[src/rtl/axi_memtest_pkg.sv]
// Shared types, AXI encodings and the address-derived test pattern for the
// AXI memory-test initiator.
package axi_memtest_pkg;

    typedef enum logic [2:0] {
        ST_IDLE    = 3'd0,
        ST_WR_ADDR = 3'd1,
        ST_WR_DATA = 3'd2,
        ST_WR_RESP = 3'd3,
        ST_RD_ADDR = 3'd4,
        ST_RD_DATA = 3'd5,
        ST_DONE    = 3'd6
    } state_e;

    localparam logic [1:0] AXI_BURST_INCR = 2'b01;
    localparam logic [1:0] AXI_RESP_OKAY  = 2'b00;
    localparam logic [2:0] AXI_SIZE_8B    = 3'd3;

    // Data stored at byte address addr: inverted address in the upper word.
    function automatic logic [63:0] pattern(input logic [31:0] addr);
        return {~addr, addr};
    endfunction

endpackage

[src/rtl/axi_memtest_master_if.sv]
// AXI4 channel bundle between the memory-test initiator and a RAM/crossbar
// slave port; signal prefixes follow the initiator's point of view.
interface axi_memtest_master_if #(
    parameter int ID_WIDTH = 6
) ();
    logic [ID_WIDTH-1:0] o_awid;
    logic [31:0]         o_awaddr;
    logic [7:0]          o_awlen;
    logic [2:0]          o_awsize;
    logic [1:0]          o_awburst;
    logic                o_awvalid;
    logic                i_awready;

    logic [63:0]         o_wdata;
    logic [7:0]          o_wstrb;
    logic                o_wlast;
    logic                o_wvalid;
    logic                i_wready;

    logic [ID_WIDTH-1:0] i_bid;
    logic [1:0]          i_bresp;
    logic                i_bvalid;
    logic                o_bready;

    logic [ID_WIDTH-1:0] o_arid;
    logic [31:0]         o_araddr;
    logic [7:0]          o_arlen;
    logic [2:0]          o_arsize;
    logic [1:0]          o_arburst;
    logic                o_arvalid;
    logic                i_arready;

    logic [ID_WIDTH-1:0] i_rid;
    logic [63:0]         i_rdata;
    logic [1:0]          i_rresp;
    logic                i_rlast;
    logic                i_rvalid;
    logic                o_rready;

    modport master (
        output o_awid, o_awaddr, o_awlen, o_awsize, o_awburst, o_awvalid,
        input  i_awready,
        output o_wdata, o_wstrb, o_wlast, o_wvalid,
        input  i_wready,
        input  i_bid, i_bresp, i_bvalid,
        output o_bready,
        output o_arid, o_araddr, o_arlen, o_arsize, o_arburst, o_arvalid,
        input  i_arready,
        input  i_rid, i_rdata, i_rresp, i_rlast, i_rvalid,
        output o_rready
    );

    modport slave (
        input  o_awid, o_awaddr, o_awlen, o_awsize, o_awburst, o_awvalid,
        output i_awready,
        input  o_wdata, o_wstrb, o_wlast, o_wvalid,
        output i_wready,
        output i_bid, i_bresp, i_bvalid,
        input  o_bready,
        input  o_arid, o_araddr, o_arlen, o_arsize, o_arburst, o_arvalid,
        output i_arready,
        output i_rid, i_rdata, i_rresp, i_rlast, i_rvalid,
        input  o_rready
    );
endinterface

[src/rtl/axi_memtest_master.sv]
// AXI4 self-test initiator: writes an address-derived pattern over a region in
// INCR bursts, reads it back, and reports error count and first failing address.
module axi_memtest_master
    import axi_memtest_pkg::*;
#(
    parameter int ID_WIDTH  = 6,
    parameter int BURST_LEN = 8,
    parameter int AXI_ID    = 0
) (
    input  logic        clk,
    input  logic        rst,
    input  logic        i_start,
    input  logic [31:0] i_base,
    input  logic [15:0] i_nbursts,
    output logic        o_busy,
    output logic        o_done,
    output logic [15:0] o_err_count,
    output logic [31:0] o_first_err_addr,
    axi_memtest_master_if.master axi
);

    localparam int                  ALIGN_BITS  = $clog2(BURST_LEN * 8);
    localparam logic [31:0]         ALIGN_MASK  = ~((32'd1 << ALIGN_BITS) - 32'd1);
    localparam logic [31:0]         BEAT_BYTES  = 32'd8;
    localparam logic [7:0]          LAST_BEAT   = 8'(BURST_LEN - 1);
    localparam logic [ID_WIDTH-1:0] ID_VAL      = ID_WIDTH'(AXI_ID);

    state_e      state_q, state_d;
    logic [31:0] base_q, base_d;
    logic [15:0] nb_q, nb_d;
    logic [15:0] burst_cnt_q, burst_cnt_d;
    logic [7:0]  beat_q, beat_d;
    logic [31:0] burst_addr_q, burst_addr_d;
    logic [31:0] beat_addr_q, beat_addr_d;
    logic        busy_q, busy_d;
    logic        done_q, done_d;
    logic [15:0] err_cnt_q, err_cnt_d;
    logic [31:0] first_err_q, first_err_d;
    logic        awvalid_q, awvalid_d;
    logic        wvalid_q, wvalid_d;
    logic        wlast_q, wlast_d;
    logic        bready_q, bready_d;
    logic        arvalid_q, arvalid_d;
    logic        rready_q, rready_d;

    logic        start_accept_s;
    logic        err_hit_s;
    logic [31:0] err_addr_s;
    logic        last_burst_s;
    logic        rd_bad_s;

    assign last_burst_s = (burst_cnt_q == (nb_q - 16'd1));
    assign rd_bad_s     = (axi.i_rdata != pattern(beat_addr_q))
                       || (axi.i_rresp != AXI_RESP_OKAY)
                       || (axi.i_rlast != (beat_q == LAST_BEAT));

    // Next-state, burst/beat sequencing and error detection.
    always_comb begin
        state_d        = state_q;
        base_d         = base_q;
        nb_d           = nb_q;
        burst_cnt_d    = burst_cnt_q;
        beat_d         = beat_q;
        burst_addr_d   = burst_addr_q;
        beat_addr_d    = beat_addr_q;
        busy_d         = busy_q;
        done_d         = 1'b0;
        start_accept_s = 1'b0;
        err_hit_s      = 1'b0;
        err_addr_s     = 32'd0;

        case (state_q)
            ST_IDLE: begin
                if (i_start) begin
                    start_accept_s = 1'b1;
                    base_d         = i_base & ALIGN_MASK;
                    burst_addr_d   = i_base & ALIGN_MASK;
                    beat_addr_d    = i_base & ALIGN_MASK;
                    nb_d           = i_nbursts;
                    burst_cnt_d    = 16'd0;
                    beat_d         = 8'd0;
                    busy_d         = 1'b1;
                    state_d        = (i_nbursts == 16'd0) ? ST_DONE : ST_WR_ADDR;
                end else begin
                    state_d = ST_IDLE;
                end
            end
            ST_WR_ADDR: begin
                if (axi.i_awready) begin
                    state_d = ST_WR_DATA;
                end else begin
                    state_d = ST_WR_ADDR;
                end
            end
            ST_WR_DATA: begin
                if (axi.i_wready) begin
                    beat_addr_d = beat_addr_q + BEAT_BYTES;
                    if (beat_q == LAST_BEAT) begin
                        beat_d  = 8'd0;
                        state_d = ST_WR_RESP;
                    end else begin
                        beat_d  = beat_q + 8'd1;
                    end
                end else begin
                    state_d = ST_WR_DATA;
                end
            end
            ST_WR_RESP: begin
                if (axi.i_bvalid) begin
                    err_hit_s  = (axi.i_bresp != AXI_RESP_OKAY) || (axi.i_bid != ID_VAL);
                    err_addr_s = burst_addr_q;
                    if (last_burst_s) begin
                        burst_cnt_d  = 16'd0;
                        burst_addr_d = base_q;
                        beat_addr_d  = base_q;
                        state_d      = ST_RD_ADDR;
                    end else begin
                        burst_cnt_d  = burst_cnt_q + 16'd1;
                        burst_addr_d = beat_addr_q;
                        state_d      = ST_WR_ADDR;
                    end
                end else begin
                    state_d = ST_WR_RESP;
                end
            end
            ST_RD_ADDR: begin
                if (axi.i_arready) begin
                    state_d = ST_RD_DATA;
                end else begin
                    state_d = ST_RD_ADDR;
                end
            end
            ST_RD_DATA: begin
                if (axi.i_rvalid) begin
                    err_hit_s   = rd_bad_s;
                    err_addr_s  = beat_addr_q;
                    beat_addr_d = beat_addr_q + BEAT_BYTES;
                    if (beat_q == LAST_BEAT) begin
                        beat_d = 8'd0;
                        if (last_burst_s) begin
                            state_d = ST_DONE;
                        end else begin
                            burst_cnt_d  = burst_cnt_q + 16'd1;
                            burst_addr_d = beat_addr_q + BEAT_BYTES;
                            state_d      = ST_RD_ADDR;
                        end
                    end else begin
                        beat_d = beat_q + 8'd1;
                    end
                end else begin
                    state_d = ST_RD_DATA;
                end
            end
            ST_DONE: begin
                busy_d  = 1'b0;
                done_d  = 1'b1;
                state_d = ST_IDLE;
            end
            default: begin
                state_d = ST_IDLE;
            end
        endcase

        // Channel controls are registered from the upcoming state.
        awvalid_d = (state_d == ST_WR_ADDR);
        wvalid_d  = (state_d == ST_WR_DATA);
        wlast_d   = (state_d == ST_WR_DATA) && (beat_d == LAST_BEAT);
        bready_d  = (state_d == ST_WR_RESP);
        arvalid_d = (state_d == ST_RD_ADDR);
        rready_d  = (state_d == ST_RD_DATA);
    end

    // Error result update: cleared on accepted start, saturating count otherwise.
    always_comb begin
        err_cnt_d   = err_cnt_q;
        first_err_d = first_err_q;
        if (start_accept_s) begin
            err_cnt_d   = 16'd0;
            first_err_d = 32'd0;
        end else if (err_hit_s) begin
            if (err_cnt_q == 16'd0) begin
                first_err_d = err_addr_s;
            end else begin
                first_err_d = first_err_q;
            end
            if (err_cnt_q != 16'hFFFF) begin
                err_cnt_d = err_cnt_q + 16'd1;
            end else begin
                err_cnt_d = err_cnt_q;
            end
        end else begin
            err_cnt_d   = err_cnt_q;
            first_err_d = first_err_q;
        end
    end

    // State and output registers with synchronous reset.
    always_ff @(posedge clk) begin
        if (rst) begin
            state_q      <= ST_IDLE;
            base_q       <= 32'd0;
            nb_q         <= 16'd0;
            burst_cnt_q  <= 16'd0;
            beat_q       <= 8'd0;
            burst_addr_q <= 32'd0;
            beat_addr_q  <= 32'd0;
            busy_q       <= 1'b0;
            done_q       <= 1'b0;
            err_cnt_q    <= 16'd0;
            first_err_q  <= 32'd0;
            awvalid_q    <= 1'b0;
            wvalid_q     <= 1'b0;
            wlast_q      <= 1'b0;
            bready_q     <= 1'b0;
            arvalid_q    <= 1'b0;
            rready_q     <= 1'b0;
        end else begin
            state_q      <= state_d;
            base_q       <= base_d;
            nb_q         <= nb_d;
            burst_cnt_q  <= burst_cnt_d;
            beat_q       <= beat_d;
            burst_addr_q <= burst_addr_d;
            beat_addr_q  <= beat_addr_d;
            busy_q       <= busy_d;
            done_q       <= done_d;
            err_cnt_q    <= err_cnt_d;
            first_err_q  <= first_err_d;
            awvalid_q    <= awvalid_d;
            wvalid_q     <= wvalid_d;
            wlast_q      <= wlast_d;
            bready_q     <= bready_d;
            arvalid_q    <= arvalid_d;
            rready_q     <= rready_d;
        end
    end

    assign o_busy           = busy_q;
    assign o_done           = done_q;
    assign o_err_count      = err_cnt_q;
    assign o_first_err_addr = first_err_q;

    assign axi.o_awid    = ID_VAL;
    assign axi.o_awaddr  = burst_addr_q;
    assign axi.o_awlen   = LAST_BEAT;
    assign axi.o_awsize  = AXI_SIZE_8B;
    assign axi.o_awburst = AXI_BURST_INCR;
    assign axi.o_awvalid = awvalid_q;

    assign axi.o_wdata   = pattern(beat_addr_q);
    assign axi.o_wstrb   = 8'hFF;
    assign axi.o_wlast   = wlast_q;
    assign axi.o_wvalid  = wvalid_q;

    assign axi.o_bready  = bready_q;

    assign axi.o_arid    = ID_VAL;
    assign axi.o_araddr  = burst_addr_q;
    assign axi.o_arlen   = LAST_BEAT;
    assign axi.o_arsize  = AXI_SIZE_8B;
    assign axi.o_arburst = AXI_BURST_INCR;
    assign axi.o_arvalid = arvalid_q;

    assign axi.o_rready  = rready_q;

endmodule

[src/flat_wrapper.sv]
// flat-port wrapper written by rule: the top's interface ports become plain ports
module axi_memtest_master_flat import axi_memtest_pkg::*;
#(
    parameter int ID_WIDTH  = 6,
    parameter int BURST_LEN = 8,
    parameter int AXI_ID    = 0
)
  (clk, rst, i_start, i_base, i_nbursts, o_busy, o_done, o_err_count, o_first_err_addr, axi_o_awid, axi_o_awaddr, axi_o_awlen, axi_o_awsize, axi_o_awburst, axi_o_awvalid, axi_i_awready, axi_o_wdata, axi_o_wstrb, axi_o_wlast, axi_o_wvalid, axi_i_wready, axi_i_bid, axi_i_bresp, axi_i_bvalid, axi_o_bready, axi_o_arid, axi_o_araddr, axi_o_arlen, axi_o_arsize, axi_o_arburst, axi_o_arvalid, axi_i_arready, axi_i_rid, axi_i_rdata, axi_i_rresp, axi_i_rlast, axi_i_rvalid, axi_o_rready);
  axi_memtest_master_if #(.ID_WIDTH(ID_WIDTH)) axi_i ();
  input  logic clk;
  input  logic rst;
  input  logic i_start;
  input  logic [31:0] i_base;
  input  logic [15:0] i_nbursts;
  output logic o_busy;
  output logic o_done;
  output logic [15:0] o_err_count;
  output logic [31:0] o_first_err_addr;
  output wire logic [$bits(axi_i.o_awid)-1:0] axi_o_awid;
  output wire logic [$bits(axi_i.o_awaddr)-1:0] axi_o_awaddr;
  output wire logic [$bits(axi_i.o_awlen)-1:0] axi_o_awlen;
  output wire logic [$bits(axi_i.o_awsize)-1:0] axi_o_awsize;
  output wire logic [$bits(axi_i.o_awburst)-1:0] axi_o_awburst;
  output wire logic [$bits(axi_i.o_awvalid)-1:0] axi_o_awvalid;
  input wire logic [$bits(axi_i.i_awready)-1:0] axi_i_awready;
  output wire logic [$bits(axi_i.o_wdata)-1:0] axi_o_wdata;
  output wire logic [$bits(axi_i.o_wstrb)-1:0] axi_o_wstrb;
  output wire logic [$bits(axi_i.o_wlast)-1:0] axi_o_wlast;
  output wire logic [$bits(axi_i.o_wvalid)-1:0] axi_o_wvalid;
  input wire logic [$bits(axi_i.i_wready)-1:0] axi_i_wready;
  input wire logic [$bits(axi_i.i_bid)-1:0] axi_i_bid;
  input wire logic [$bits(axi_i.i_bresp)-1:0] axi_i_bresp;
  input wire logic [$bits(axi_i.i_bvalid)-1:0] axi_i_bvalid;
  output wire logic [$bits(axi_i.o_bready)-1:0] axi_o_bready;
  output wire logic [$bits(axi_i.o_arid)-1:0] axi_o_arid;
  output wire logic [$bits(axi_i.o_araddr)-1:0] axi_o_araddr;
  output wire logic [$bits(axi_i.o_arlen)-1:0] axi_o_arlen;
  output wire logic [$bits(axi_i.o_arsize)-1:0] axi_o_arsize;
  output wire logic [$bits(axi_i.o_arburst)-1:0] axi_o_arburst;
  output wire logic [$bits(axi_i.o_arvalid)-1:0] axi_o_arvalid;
  input wire logic [$bits(axi_i.i_arready)-1:0] axi_i_arready;
  input wire logic [$bits(axi_i.i_rid)-1:0] axi_i_rid;
  input wire logic [$bits(axi_i.i_rdata)-1:0] axi_i_rdata;
  input wire logic [$bits(axi_i.i_rresp)-1:0] axi_i_rresp;
  input wire logic [$bits(axi_i.i_rlast)-1:0] axi_i_rlast;
  input wire logic [$bits(axi_i.i_rvalid)-1:0] axi_i_rvalid;
  output wire logic [$bits(axi_i.o_rready)-1:0] axi_o_rready;
  assign axi_o_awid = axi_i.o_awid;
  assign axi_o_awaddr = axi_i.o_awaddr;
  assign axi_o_awlen = axi_i.o_awlen;
  assign axi_o_awsize = axi_i.o_awsize;
  assign axi_o_awburst = axi_i.o_awburst;
  assign axi_o_awvalid = axi_i.o_awvalid;
  assign axi_i.i_awready = axi_i_awready;
  assign axi_o_wdata = axi_i.o_wdata;
  assign axi_o_wstrb = axi_i.o_wstrb;
  assign axi_o_wlast = axi_i.o_wlast;
  assign axi_o_wvalid = axi_i.o_wvalid;
  assign axi_i.i_wready = axi_i_wready;
  assign axi_i.i_bid = axi_i_bid;
  assign axi_i.i_bresp = axi_i_bresp;
  assign axi_i.i_bvalid = axi_i_bvalid;
  assign axi_o_bready = axi_i.o_bready;
  assign axi_o_arid = axi_i.o_arid;
  assign axi_o_araddr = axi_i.o_araddr;
  assign axi_o_arlen = axi_i.o_arlen;
  assign axi_o_arsize = axi_i.o_arsize;
  assign axi_o_arburst = axi_i.o_arburst;
  assign axi_o_arvalid = axi_i.o_arvalid;
  assign axi_i.i_arready = axi_i_arready;
  assign axi_i.i_rid = axi_i_rid;
  assign axi_i.i_rdata = axi_i_rdata;
  assign axi_i.i_rresp = axi_i_rresp;
  assign axi_i.i_rlast = axi_i_rlast;
  assign axi_i.i_rvalid = axi_i_rvalid;
  assign axi_o_rready = axi_i.o_rready;
  axi_memtest_master #(.ID_WIDTH(ID_WIDTH), .BURST_LEN(BURST_LEN), .AXI_ID(AXI_ID)) u_core (.clk(clk), .rst(rst), .i_start(i_start), .i_base(i_base), .i_nbursts(i_nbursts), .o_busy(o_busy), .o_done(o_done), .o_err_count(o_err_count), .o_first_err_addr(o_first_err_addr), .axi(axi_i));
endmodule
[config.mk]
export PLATFORM = asap7
export DESIGN_NAME = axi_memtest_master_flat
export DESIGN_NICKNAME = d
export VERILOG_FILES = /design/src/rtl/axi_memtest_pkg.sv /design/src/rtl/axi_memtest_master_if.sv /design/src/rtl/axi_memtest_master.sv /design/src/flat_wrapper.sv
export SDC_FILE = /design/constraint.sdc
export NUM_CORES = 1
export LEC_CHECK = 0
export BUFFER_PORTS_ARGS = -buffer_cell BUFx2_ASAP7_75t_R
export CAP_MARGIN = 20
export CORE_UTILIZATION = 59
export CORNER = TC
export DETAILED_ROUTE_END_ITERATION = 10
export HOLD_SLACK_MARGIN = 3.0
export PLACE_DENSITY = 0.88
export RECOVER_POWER = 100
export REMOVE_ABC_BUFFERS = 1
export SYNTH_ARGS = -nofsm -noshare
export SYNTH_HDL_FRONTEND = slang
export SYNTH_SLANG_ARGS = --single-unit
[constraint.sdc]
# times in ps, capacitances in fF
create_clock -name clk -period 1275 [get_ports clk]
set_clock_uncertainty 5 [all_clocks]
set_input_delay 63.75 -clock clk [delete_from_list [all_inputs] [get_ports clk]]
set_output_delay 63.75 -clock clk [all_outputs]
set_load 2 [all_outputs]
==> results by group, run 1 <==
Global routing
  • Global-route wire length before repair: 7210 µm
  • Largest net degree at the start of global routing: 82
  • Vias in the first global route: 13,690
  • Global-route usage over all layers: 0.1482
  • Aggregate global routing overflow: 0

Clock tree
  • Inserted Clock Buffers: 17
  • CTS clk-pin slew, worst paths: 19 ps
  • CTS sink count: ~190
  • Htree depth: 4
  • CTS tree: built
  • Root Buffer: BUFx4
  • Worst-Skew Late Latency: 88 ps
  • Post-cts resize count: 0
  • Max Root-Sink Buffers: 2

Run status
  • Failing checks: max-slew violations
  • Status: complete, but fails checks

Floorplanning
  • Die Area: roughly 380 µm²
  • Initial Util: 0.5964
  • I/O pin total: 367
  • FP Rows: 64
  • Core Footprint: 300.5 µm²
  • Die Y: 19.43 µm
  • Width of the die: a little under 20 µm

Setup path
  • CP max FO: 67
  • Kind of critical path: flop to flop
  • Critical path data arrival time: approximately 790 ps
  • CP Launch Type: flop
  • CP Capture Type: flop
  • Critical Path RT: 1335 ps

Routing
  • Vias per inst: 8.374
  • Drt drc: 0
  • Final ANT Viol Nets: 0
  • DRT Pass-1 Iters: 4
  • M4 WL: 747 µm
  • M3 wire length: roughly 2300 µm
  • Via count: 15,150
  • 1st-iter DRT viols: about 330
  • WL M2: 1482 µm
  • Routed WL: 4808 µm
  • Avg WL per Cell: 2.658 µm

Layout
  • Final net count: 1,807
  • Diodes inserted: 0
  • Synth-to-Final Area Change: 12.30%
  • Filler Cells Inserted: 1,506
  • Post-route insts no fill: around 1,800
  • Commonest cells after routing, fill and taps aside: BUFx2 (336), INVx1 (210), DFFHQNx1 (189), OA211x2 (97), NAND2x1 (94)
  • Share of cells above drive strength 1: 0.4021
  • Leading cell type in the layout, fill and taps excluded: BUFx2

Power and ir drop
  • Clk pwr share: 0.307
  • Cell Pwr Density: 2449 mW/mm²
  • Sequential Power Share: 0.424
  • Int Power: 338.0 µW
  • Static Leakage: 0.1739 µW
  • Max VDD drop: 0.001053 V
  • Psw: approximately 150 µW
  • Sw frac: 0.3139
  • Combinational share of power: 0.268
  • Tot Pwr: 492.9 µW

Run
  • Max Cap Viol: 0

Timing
  • Max Fclk: 1.368 GHz
  • Slew @ Worst Pin: 394.7 ps
  • Final Slew Violations: 204
  • RSZ-0062 raised after global routing: false
  • Setup TNS: 0 ps
  • Clock period minus worst slack: 730.8 ps
  • Final period util: 0.5732
  • Slew HR: -0.2336
  • Final setup fails: 0
  • Fin. Hold Viols: 0

Synthesis
  • Seq/Total Area, Yosys: 0.3075
  • Cells after synthesis: 1,458
  • FF+latch count, synth: 189
  • Unique cell type count in the Yosys netlist: 40
  • Mean Syn Cell Area: 0.1229 µm²
  • Yosys warns: 1
  • Mapped Area: 179.2 µm²

Placement
  • Final Wtd Congestion: 0.6095
  • Port bufs: approximately 310
  • DPL Wire Length: between 3000 and 4000 µm
  • Cells after DPL: around 1,800

Hold path
  • Min-delay worst type: input pin to flop
## critical path, stage by stage, from the launching register on
cell	delay (ps)
DFFHQNx1	81
INVx1	51
AND3x1	35
BUFx2	83
AO21x1	124
AO21x1	54
AND2x2	25
BUFx2	133
AOI221x1	57
AOI221x1	26
## power groups by stage
stage                     sequential (µW)  clock, µW  combinational [µW]
after floorplan                       213          0                90.9
after global placement                215          0                 126
after detailed placement              215          0                 128
after CTS                             209        151                 129
after global routing                  210        156                 137
final                                 209        152                 132
## metal layers
metal  global-route usage  up-vias  share of wire
M3                 0.2986     1519           0.48
M4                0.05420      312           0.16
M7                      0        -              0
M2                 0.3144     7867           0.31
M6                      0        0              0
M5                0.05683        0          0.060
M1                      -     5450              -
## final timing paths
path,start,slack [ps],cells past startpoint,endpoint
setup / recovery,u_core.state_q[0]$_SDFF_PP0_,544,9,u_core.axi.o_araddr[20]$_SDFFE_PP0P_
hold / removal,i_base[6],6,3,u_core.axi.o_araddr[6]$_SDFFE_PP0P_
setup reg to reg,u_core.state_q[0]$_SDFF_PP0_,544,9,u_core.axi.o_araddr[20]$_SDFFE_PP0P_
hold reg to reg,u_core.axi.o_araddr[3]$_SDFFE_PP0P_,53,1,u_core.axi.o_araddr[3]$_SDFFE_PP0P_
## flip-flops by register name (all words and copies together) (netlist names)
| name | count |
|---|---|
| u_core.o_busy | 1 |
| u_core.axi.o_wvalid | 1 |
| u_core.nb_q | 16 |
| u_core.burst_cnt_q | 16 |
| u_core.beat_addr_q | 32 |
| u_core.axi.o_wlast | 1 |
| u_core.state_q | 3 |
| u_core.axi.o_awvalid | 1 |
| u_core.o_first_err_addr | 32 |
| u_core.o_err_count | 16 |
| u_core.axi.o_araddr | 32 |
| u_core.base_q | 26 |
| u_core.axi.o_arvalid | 1 |
| u_core.o_done | 1 |
| u_core.axi.o_rready | 1 |
| u_core.beat_q | 8 |
| u_core.axi.o_bready | 1 |
## repair_timing
action                    in CTS  in global routing
setup buffers                  0                  0
hold buffers                  11                 10
hold endpoints to repair      11                 10
## Yosys cell counts
| master | number | area share |
|---|---|---|
| NAND2x1 | 93 | 0.045 |
| AO32x1 | 39 | 0.025 |
| OA21x2 | 31 | 0.018 |
| BUFx6f | 2 | 0.0016 |
| NAND3x1 | 2 | 0.0018 |
| AOI221x1 | 48 | 0.055 |
| XOR2x2 | 28 | 0.025 |
| DFFHQNx1 | 189 | 0.31 |
| OR2x2 | 21 | 0.010 |
| AOI22x1 | 3 | 0.0024 |
| OA22x2 | 1 | 0.00081 |
| AO221x1 | 48 | 0.039 |
| OAI22x1 | 15 | 0.012 |
| AND5x1 | 9 | 0.0059 |
| XNOR2x2 | 51 | 0.046 |
| BUFx3 | 8 | 0.0039 |
| AO22x1 | 19 | 0.014 |
| AND4x1 | 18 | 0.010 |
| NAND2x2 | 1 | 0.00081 |
| AO31x2 | 1 | 0.0013 |
| AO21x1 | 35 | 0.017 |
| TIELOx1 | 1 | 0.00024 |
| NOR3x1 | 3 | 0.0027 |
| OR4x1 | 36 | 0.021 |
| AND2x2 | 78 | 0.038 |
| XNOR2x1 | 1 | 0.00098 |
| AOI21x1 | 11 | 0.0072 |
| AND5x2 | 1 | 0.0016 |
| OA211x2 | 97 | 0.063 |
| AND4x2 | 1 | 0.00065 |
| AND3x1 | 35 | 0.017 |
| OR3x1 | 68 | 0.033 |
| BUFx2 | 177 | 0.072 |
| OR5x2 | 1 | 0.00073 |
| TIEHIx1 | 1 | 0.00024 |
| NOR2x1 | 28 | 0.014 |
| AOI211x1 | 12 | 0.012 |
| INVx1 | 211 | 0.052 |
| OR5x1 | 14 | 0.0091 |
| OAI21x1 | 20 | 0.013 |
## per-stage QoR
stage	cell area [µm²]	setup slack, ps	util	hold WS, ps
final	201.2	544.2	0.6698	6.075
after floorplan	167.2	592.7	-	50.75
after CTS	200.9	637.9	0.6687	3.491
after global routing	201.2	528.0	0.6698	3.087
after detailed placement	194.1	638.7	0.6461	52.87
after global placement	194.1	642.4	0.6461	53.45
## cell type report
cell class | count | area, µm² | share of cell area
tap | 128 | 3.732 | 0.01855
clock buffer | 21 | 4.753 | 0.02362
tie | 46 | 2.012 | 0.009998
timing repair buffer | 336 | 24.51 | 0.1218
clock inverter | 9 | 1.254 | 0.006231
multi-input combinational | 869 | 100.6 | 0.5000
inverter | 211 | 9.244 | 0.04593
sequential | 189 | 55.11 | 0.2739
## cells by family after synthesis
kind of cell              share of synthesized area
xor gates and xnor gates                    0.07168
other                                     0.0004882
buffers and inverters                        0.1290
and+or+nand+nor                              0.2117
DFF                                          0.3075
AOI/OAI and AO/OA                            0.2796
Note: power is estimated with default switching activity, not from simulation.
==> inputs of run 2 (changes only) <==
--- a/config.mk
+++ b/config.mk
@@ -7,11 +7,11 @@
 export LEC_CHECK = 0
 export BUFFER_PORTS_ARGS = -buffer_cell BUFx2_ASAP7_75t_R
 export CAP_MARGIN = 20
-export CORE_UTILIZATION = 59
+export CORE_UTILIZATION = 55
 export CORNER = TC
 export DETAILED_ROUTE_END_ITERATION = 10
 export HOLD_SLACK_MARGIN = 3.0
-export PLACE_DENSITY = 0.88
+export PLACE_DENSITY = 0.83
 export RECOVER_POWER = 100
 export REMOVE_ABC_BUFFERS = 1
 export SYNTH_ARGS = -nofsm -noshare
==> constraint.sdc (replaced) <==
# times in ps, capacitances in fF
create_clock -name clk -period 740 [get_ports clk]
set_clock_uncertainty 5 [all_clocks]
set_input_delay 37 -clock clk [delete_from_list [all_inputs] [get_ports clk]]
set_output_delay 37 -clock clk [all_outputs]
set_load 2 [all_outputs]
==> run 2 against run 1 <==
The flow still finishes with violations (max-slew violations). Worst setup slack lost 440 ps. Cell area grew 2.7%. Final cell count grew 3.8%. Core utilization shrank 2.5 points. First-iteration DRC count grew 71%. Die area grew 6.5%. Count of clock-buffer cells in the layout grew 4. Fmax grew 15%. Hold slack lost 0.67 ps. Total power grew 76%. Sequential cell count is the same.
==> results by group, run 2 (synthesis gave the netlist of run 1 again) <==
Run status
  • Status: complete, but fails checks
  • Failing checks: max-slew violations

Placement
  • DPL Wire Length: 3460 µm
  • Final Wtd Congestion: 0.6147
  • Port bufs: 308

Setup path
  • Reg2Reg Launch Point: u_core.nb_q[1]$_SDFFE_PP0P_
  • CP max FO: 33
  • Kind of critical path: flop to flop
  • Critical Path RT: around 800 ps
  • Critical path data arrival time: 705 ps
  • CP Launch Point: u_core.nb_q[1]$_SDFFE_PP0P_
  • CP Capture Type: flop
  • CP Launch Type: flop

Floorplanning
  • Die Y: 20.05 µm
  • FP Rows: 66
  • Die Area: between 400 and 500 µm²
  • Initial Util: 0.5592
  • Core Footprint: 320.4 µm²
  • Width of the die: 20.05 µm
  • I/O pin total: 367

Clock tree
  • CTS clk-pin slew, worst paths: between 15 and 20 ps
  • Max Root-Sink Buffers: 2
  • Root Buffer: BUFx4
  • Htree depth: 4
  • CTS sink count: 189
  • Inserted Clock Buffers: 17
  • Worst-Skew Late Latency: 90 ps
  • Post-cts resize count: 0
  • CTS tree: built

Layout
  • Final net count: 1,871
  • Diodes inserted: 0
  • Commonest cells after routing, fill and taps aside: BUFx2 (396), INVx1 (210), DFFHQNx1 (189), OA211x2 (97), NAND2x1 (93)
  • Synth-to-Final Area Change: 15.32%
  • Core Util, Final: 0.6449
  • Share of cells above drive strength 1: 0.4250
  • Leading cell type in the layout, fill and taps excluded: BUFx2

Timing
  • Final period util: 0.8614
  • RSZ-0062 raised after global routing: false
  • Slew HR: -0.1205
  • Setup TNS: 0 ps
  • Slew @ Worst Pin: 358.6 ps
  • Fin. Hold Viols: 0
  • Final Slew Violations: 82
  • Max Fclk: approximately 1.6 GHz
  • Final setup fails: 0
  • Clock period minus worst slack: 637.4 ps

Routing
  • 1st-iter DRT viols: 560
  • Routed WL: 4887 µm
  • Final ANT Viol Nets: 0
  • Avg WL per Cell: 2.602 µm
  • DRT Pass-1 Iters: 4
  • Drt drc: 0
  • Via count: 15,510
  • Vias per inst: 8.258

Power and ir drop
  • Static Leakage: ~0.18 µW
  • Cell Pwr Density: 4202 mW/mm²
  • Max VDD drop: around 0.0019 V

Global routing
  • Global-route wire length before repair: 7319 µm
  • Global-route usage over all layers: 0.1417
  • Largest net degree at the start of global routing: between 80 and 90
  • Vias in the first global route: roughly 14,000
  • Aggregate global routing overflow: 0

Run
  • Max Cap Viol: 0

Hold path
  • Min-delay worst type: input pin to flop
  • Hold_sp: i_base[28]
run 2: cell types whose count changed in the layout (fill, tap and decap cells not counted):
cell / delta
NAND2x2: +1
BUFx2: +60
INVx3: -4
BUFx10: +2
NAND2x1: -1
BUFx4f: +2
INVx5: +1
BUFx3: +3
BUFx6f: +1
run 2: final cells by class:
type	count	area, µm²
tap	132	3.849
inverter	211	9.244
clock inverter	6	1.064
fill	1589	113.8
sequential	189	55.11
timing repair buffer	400	29.29
tie	46	2.012
clock buffer	25	5.395
multi-input combinational	869	100.7
run 2: through the flow:
stage / power [µW] / std cells / cell area, µm² / hold slack [ps] / setup WS, ps
3_5_place_dp: 590.6 / 1767 / 194.8 / 53.88 / 180.9
2_1_floorplan: 523.8 / 1315 / 167.2 / 27.69 / 57.68
5_1_grt: 886.4 / 1878 / 206.7 / 5.126 / 87.02
4_1_cts: 864.1 / 1877 / 207.0 / 3.612 / 175.4
3_3_place_gp: 587.7 / 1767 / 194.8 / 53.56 / 182.8
6_report: 868.4 / 1878 / 206.7 / 5.401 / 102.6
run 2: worst max-delay path, stage by stage, from the launching register on:
cell      delay, ps
DFFHQNx1         74
AND5x1           87
AND3x1           46
XNOR2x2          41
AO221x1          31
OR5x1           150
NAND2x2          70
AND4x1           45
OA211x2          31
AND4x2           35
run 2: final timing paths:
path / end / slack (ps) / cells past startpoint
setup / recovery: u_core.axi.o_wlast$_SDFF_PP0_ / 103 / 9
hold / removal: u_core.beat_addr_q[28]$_SDFFE_PP0P_ / 5 / 5
setup reg to reg: u_core.axi.o_wlast$_SDFF_PP0_ / 103 / 9
hold reg to reg: u_core.axi.o_araddr[5]$_SDFFE_PP0P_ / 55 / 1
run 2: routing by layer:
layer  vias up  GRT usage  routed length (µm)
M1        5579          -                   -
M2        8117     0.3111                1552
M3        1521     0.2913                2348
M4         288    0.04213                 744
M5           4    0.04435                 239
M6           0          0                   3
M7           -          0                   0
run 2: power by group:
group          leakage, µW  internal, µW  switching (µW)
clock              0.00896           158             119
sequential          0.0421           331            29.2
combinational        0.128           111             121
run 2: timing repair:
| item | 4_1_cts | 5_1_grt |
|---|---|---|
| endpoints found under the hold margin | 72 | 1 |
| setup buffers | 0 | 0 |
| hold buffers | 79 | 1 |
==> inputs of run 3 (changes only) <==
--- a/config.mk
+++ b/config.mk
@@ -7,11 +7,11 @@
 export LEC_CHECK = 0
 export BUFFER_PORTS_ARGS = -buffer_cell BUFx2_ASAP7_75t_R
 export CAP_MARGIN = 20
-export CORE_UTILIZATION = 55
+export CORE_UTILIZATION = 53
 export CORNER = TC
 export DETAILED_ROUTE_END_ITERATION = 10
 export HOLD_SLACK_MARGIN = 3.0
-export PLACE_DENSITY = 0.83
+export PLACE_DENSITY = 0.81
 export RECOVER_POWER = 100
 export REMOVE_ABC_BUFFERS = 1
 export SYNTH_ARGS = -nofsm -noshare
==> constraint.sdc (replaced) <==
# times in ps, capacitances in fF
create_clock -name clk -period 761 [get_ports clk]
set_clock_uncertainty 5 [all_clocks]
set_input_delay 38.05 -clock clk [delete_from_list [all_inputs] [get_ports clk]]
set_output_delay 38.05 -clock clk [all_outputs]
set_load 2 [all_outputs]
==> run 3 against run 2 <==
Combinational power decreased by 2%. The run still ends with max-slew violations unresolved. Via count decreased by 0.76%. Largest power group unchanged. Hold slack about the same. Die area increased by 3.4%. Wire length increased by 1.8%. Total power decreased by 6.4%. Fmax decreased by 0.90%. Critical path type unchanged. Global-route usage decreased by 0.27 points. Sequential share of layout area decreased by 0.099 points. Critical path depth increased by 1. Critical endpoint is now u_core.axi.o_araddr[15]$_SDFFE_PP0P_. Non-clock buffer count increased by 6. Largest cell class unchanged.
==> results by group, run 3 (synthesis gave the netlist of run 1 again) <==
Run status
  • Status: complete, but fails checks
  • Failing checks: max-slew violations

Floorplanning
  • Width of the die: roughly 20 µm
  • I/O pin total: approximately 370
  • Core Footprint: 332.1 µm²
  • Initial Util: 0.5396
  • Die Area: 415.6 µm²
  • Die Y: 20.39 µm
  • FP Rows: 67

Power and ir drop
  • Cell Pwr Density: a little under 4000 mW/mm²
  • Sequential Power Share: 0.430
  • Sw frac: 0.3399
  • Max VDD drop: 0.001831 V
  • Clk pwr share: 0.291
  • Static Leakage: 0.1784 µW
  • Combinational share of power: 0.279
  • Psw: 276.3 µW
  • Int Power: approximately 540 µW

Placement
  • Port bufs: 308
  • Area of placed instances: 194.7 µm²
  • DPL Wire Length: 3547 µm
  • Final Wtd Congestion: 0.5895

Timing
  • Final period util: 0.8453
  • Slew @ Worst Pin: 359.3 ps
  • Final Slew Violations: 83
  • Clock period minus worst slack: 643.2 ps
  • RSZ-0062 raised after global routing: false
  • Slew HR: -0.1227
  • Max Fclk: 1.555 GHz
  • Fin. Hold Viols: 0
  • Final setup fails: 0
  • Setup TNS: 0 ps

Setup path
  • Critical R2R Capture: u_core.axi.o_araddr[15]$_SDFFE_PP0P_
  • CP max FO: around 80
  • Slowest stage delay, CP: 157 ps
  • Kind of critical path: flop to flop
  • Critical Path RT: roughly 830 ps
  • Worst reg-to-reg path cell count: 10
  • CP cell instances: AND2x2 > NAND2x1 > BUFx2 > AO21x1 > AO31x2 > AND2x2 > BUFx3 > AOI221x1 > AOI221x1 > BUFx2
  • CP Capture Type: flop
  • Reg2Reg Launch Point: u_core.state_q[2]$_SDFF_PP0_
  • Worst R2R Setup Slack: 118 ps
  • Worst path slowest cell: BUFx2
  • Critical path data arrival time: 713 ps
  • CP Launch Point: u_core.state_q[2]$_SDFF_PP0_
  • CP Launch Type: flop

Global routing
  • Largest net degree at the start of global routing: between 80 and 90
  • Vias in the first global route: 13,860
  • Global-route usage over all layers: 0.1390
  • Aggregate global routing overflow: 0
  • Global-route wire length before repair: about 7300 µm

Hold path
  • Min-delay worst type: input pin to flop
  • Hold depth: 5
  • Worst Hold Path EP: u_core.beat_addr_q[7]$_SDFFE_PP0P_
  • Hold_sp: i_base[7]

Layout
  • Synth-to-Final Area Change: 15.75%
  • Filler Cells Inserted: 1,683
  • Final instance area: 207.4 µm²
  • Commonest cells after routing, fill and taps aside: BUFx2 (398), INVx1 (210), DFFHQNx1 (189), OA211x2 (97), NAND2x1 (93)
  • Share of cells above drive strength 1: 0.4278
  • Diodes inserted: 0
  • Leading cell type in the layout, fill and taps excluded: BUFx2
  • Final net count: ~1,900

Clock tree
  • CTS clk-pin slew, worst paths: 21 ps
  • Cts hold-fix bufs: 86
  • CTS tree: built
  • CTS sink count: around 190
  • Worst-Skew Late Latency: 92 ps
  • Post-cts resize count: 0
  • Inserted Clock Buffers: 17
  • Root Buffer: BUFx4
  • Post-CTS setup buffer count: 0
  • Htree depth: 4
  • Max Root-Sink Buffers: 2

Routing
  • Vias per inst: roughly 8
  • Final ANT Viol Nets: 0
  • Via count: ~15,000
  • Drt drc: 0
  • 1st-iter DRT viols: 365
  • Avg WL per Cell: 2.635 µm
  • DRT Pass-1 Iters: 4
  • Routed WL: 4973 µm

Run
  • Max Cap Viol: 0
-- run 3: per-stage QoR --
stage | utilization | total power (µW) | std cells | setup slack [ps] | hold WS [ps]
finish | 0.6245 | 813.0 | 1887 | 117.8 | 5.373
global route | 0.6245 | 831.1 | 1887 | 100.5 | 4.480
CTS | 0.6255 | 809.9 | 1887 | 210.0 | 3.782
detailed placement | 0.5863 | 574.9 | 1769 | 210.5 | 53.29
global placement | 0.5863 | 572.1 | 1769 | 215.5 | 53.22
floorplan | - | 509.3 | 1315 | 78.68 | 28.74
-- run 3: cell type report --
cell class              count  area (µm²)  share of cell area
well taps                 134       3.907             0.01884
repair buffers            406       29.71              0.1432
multi-input cells         869       100.7              0.4855
clock buffers              17       3.368             0.01624
tie cells                  46       2.012            0.009700
inverters                 211       9.244             0.04456
clock inverters            15       3.368             0.01624
flip-flops and latches    189       55.11              0.2657
-- run 3: worst max path at each step --
stage          slack (ps)                                   end  depth (start not counted)
5_1_grt               101  u_core.axi.o_araddr[15]$_SDFFE_PP0P_                         10
3_5_place_dp          211         u_core.axi.o_wlast$_SDFF_PP0_                          9
4_1_cts               210         u_core.axi.o_wlast$_SDFF_PP0_                          9
6_report              118  u_core.axi.o_araddr[15]$_SDFFE_PP0P_                         10
2_1_floorplan          79    u_core.burst_cnt_q[6]$_SDFFE_PP0P_                          8
3_3_place_gp          216         u_core.axi.o_wlast$_SDFF_PP0_                          9
-- run 3: per-layer routing --
metal	track usage	routed length, µm
M7	0	0
M6	0	4
M5	0.04937	318
M4	0.04449	769
M3	0.2822	2332
M2	0.3023	1548
-- run 3: power by group through the flow --
| stage | logic, µW | registers (µW) | clock network (µW) |
|---|---|---|---|
| floorplan | 152 | 357 | 0 |
| global placement | 212 | 360 | 0 |
| detailed placement | 215 | 360 | 0 |
| CTS | 224 | 350 | 237 |
| global route | 236 | 351 | 245 |
| finish | 227 | 349 | 237 |
-- run 3: worst max-delay path, delay by kind of cell (launching register included) --
kind | cells | cell delay, ps
AO/OA/AOI/OAI | 4 | 137
buffers and inverters | 3 | 249
flip-flops | 1 | 88
AND/OR/NAND/NOR | 3 | 128
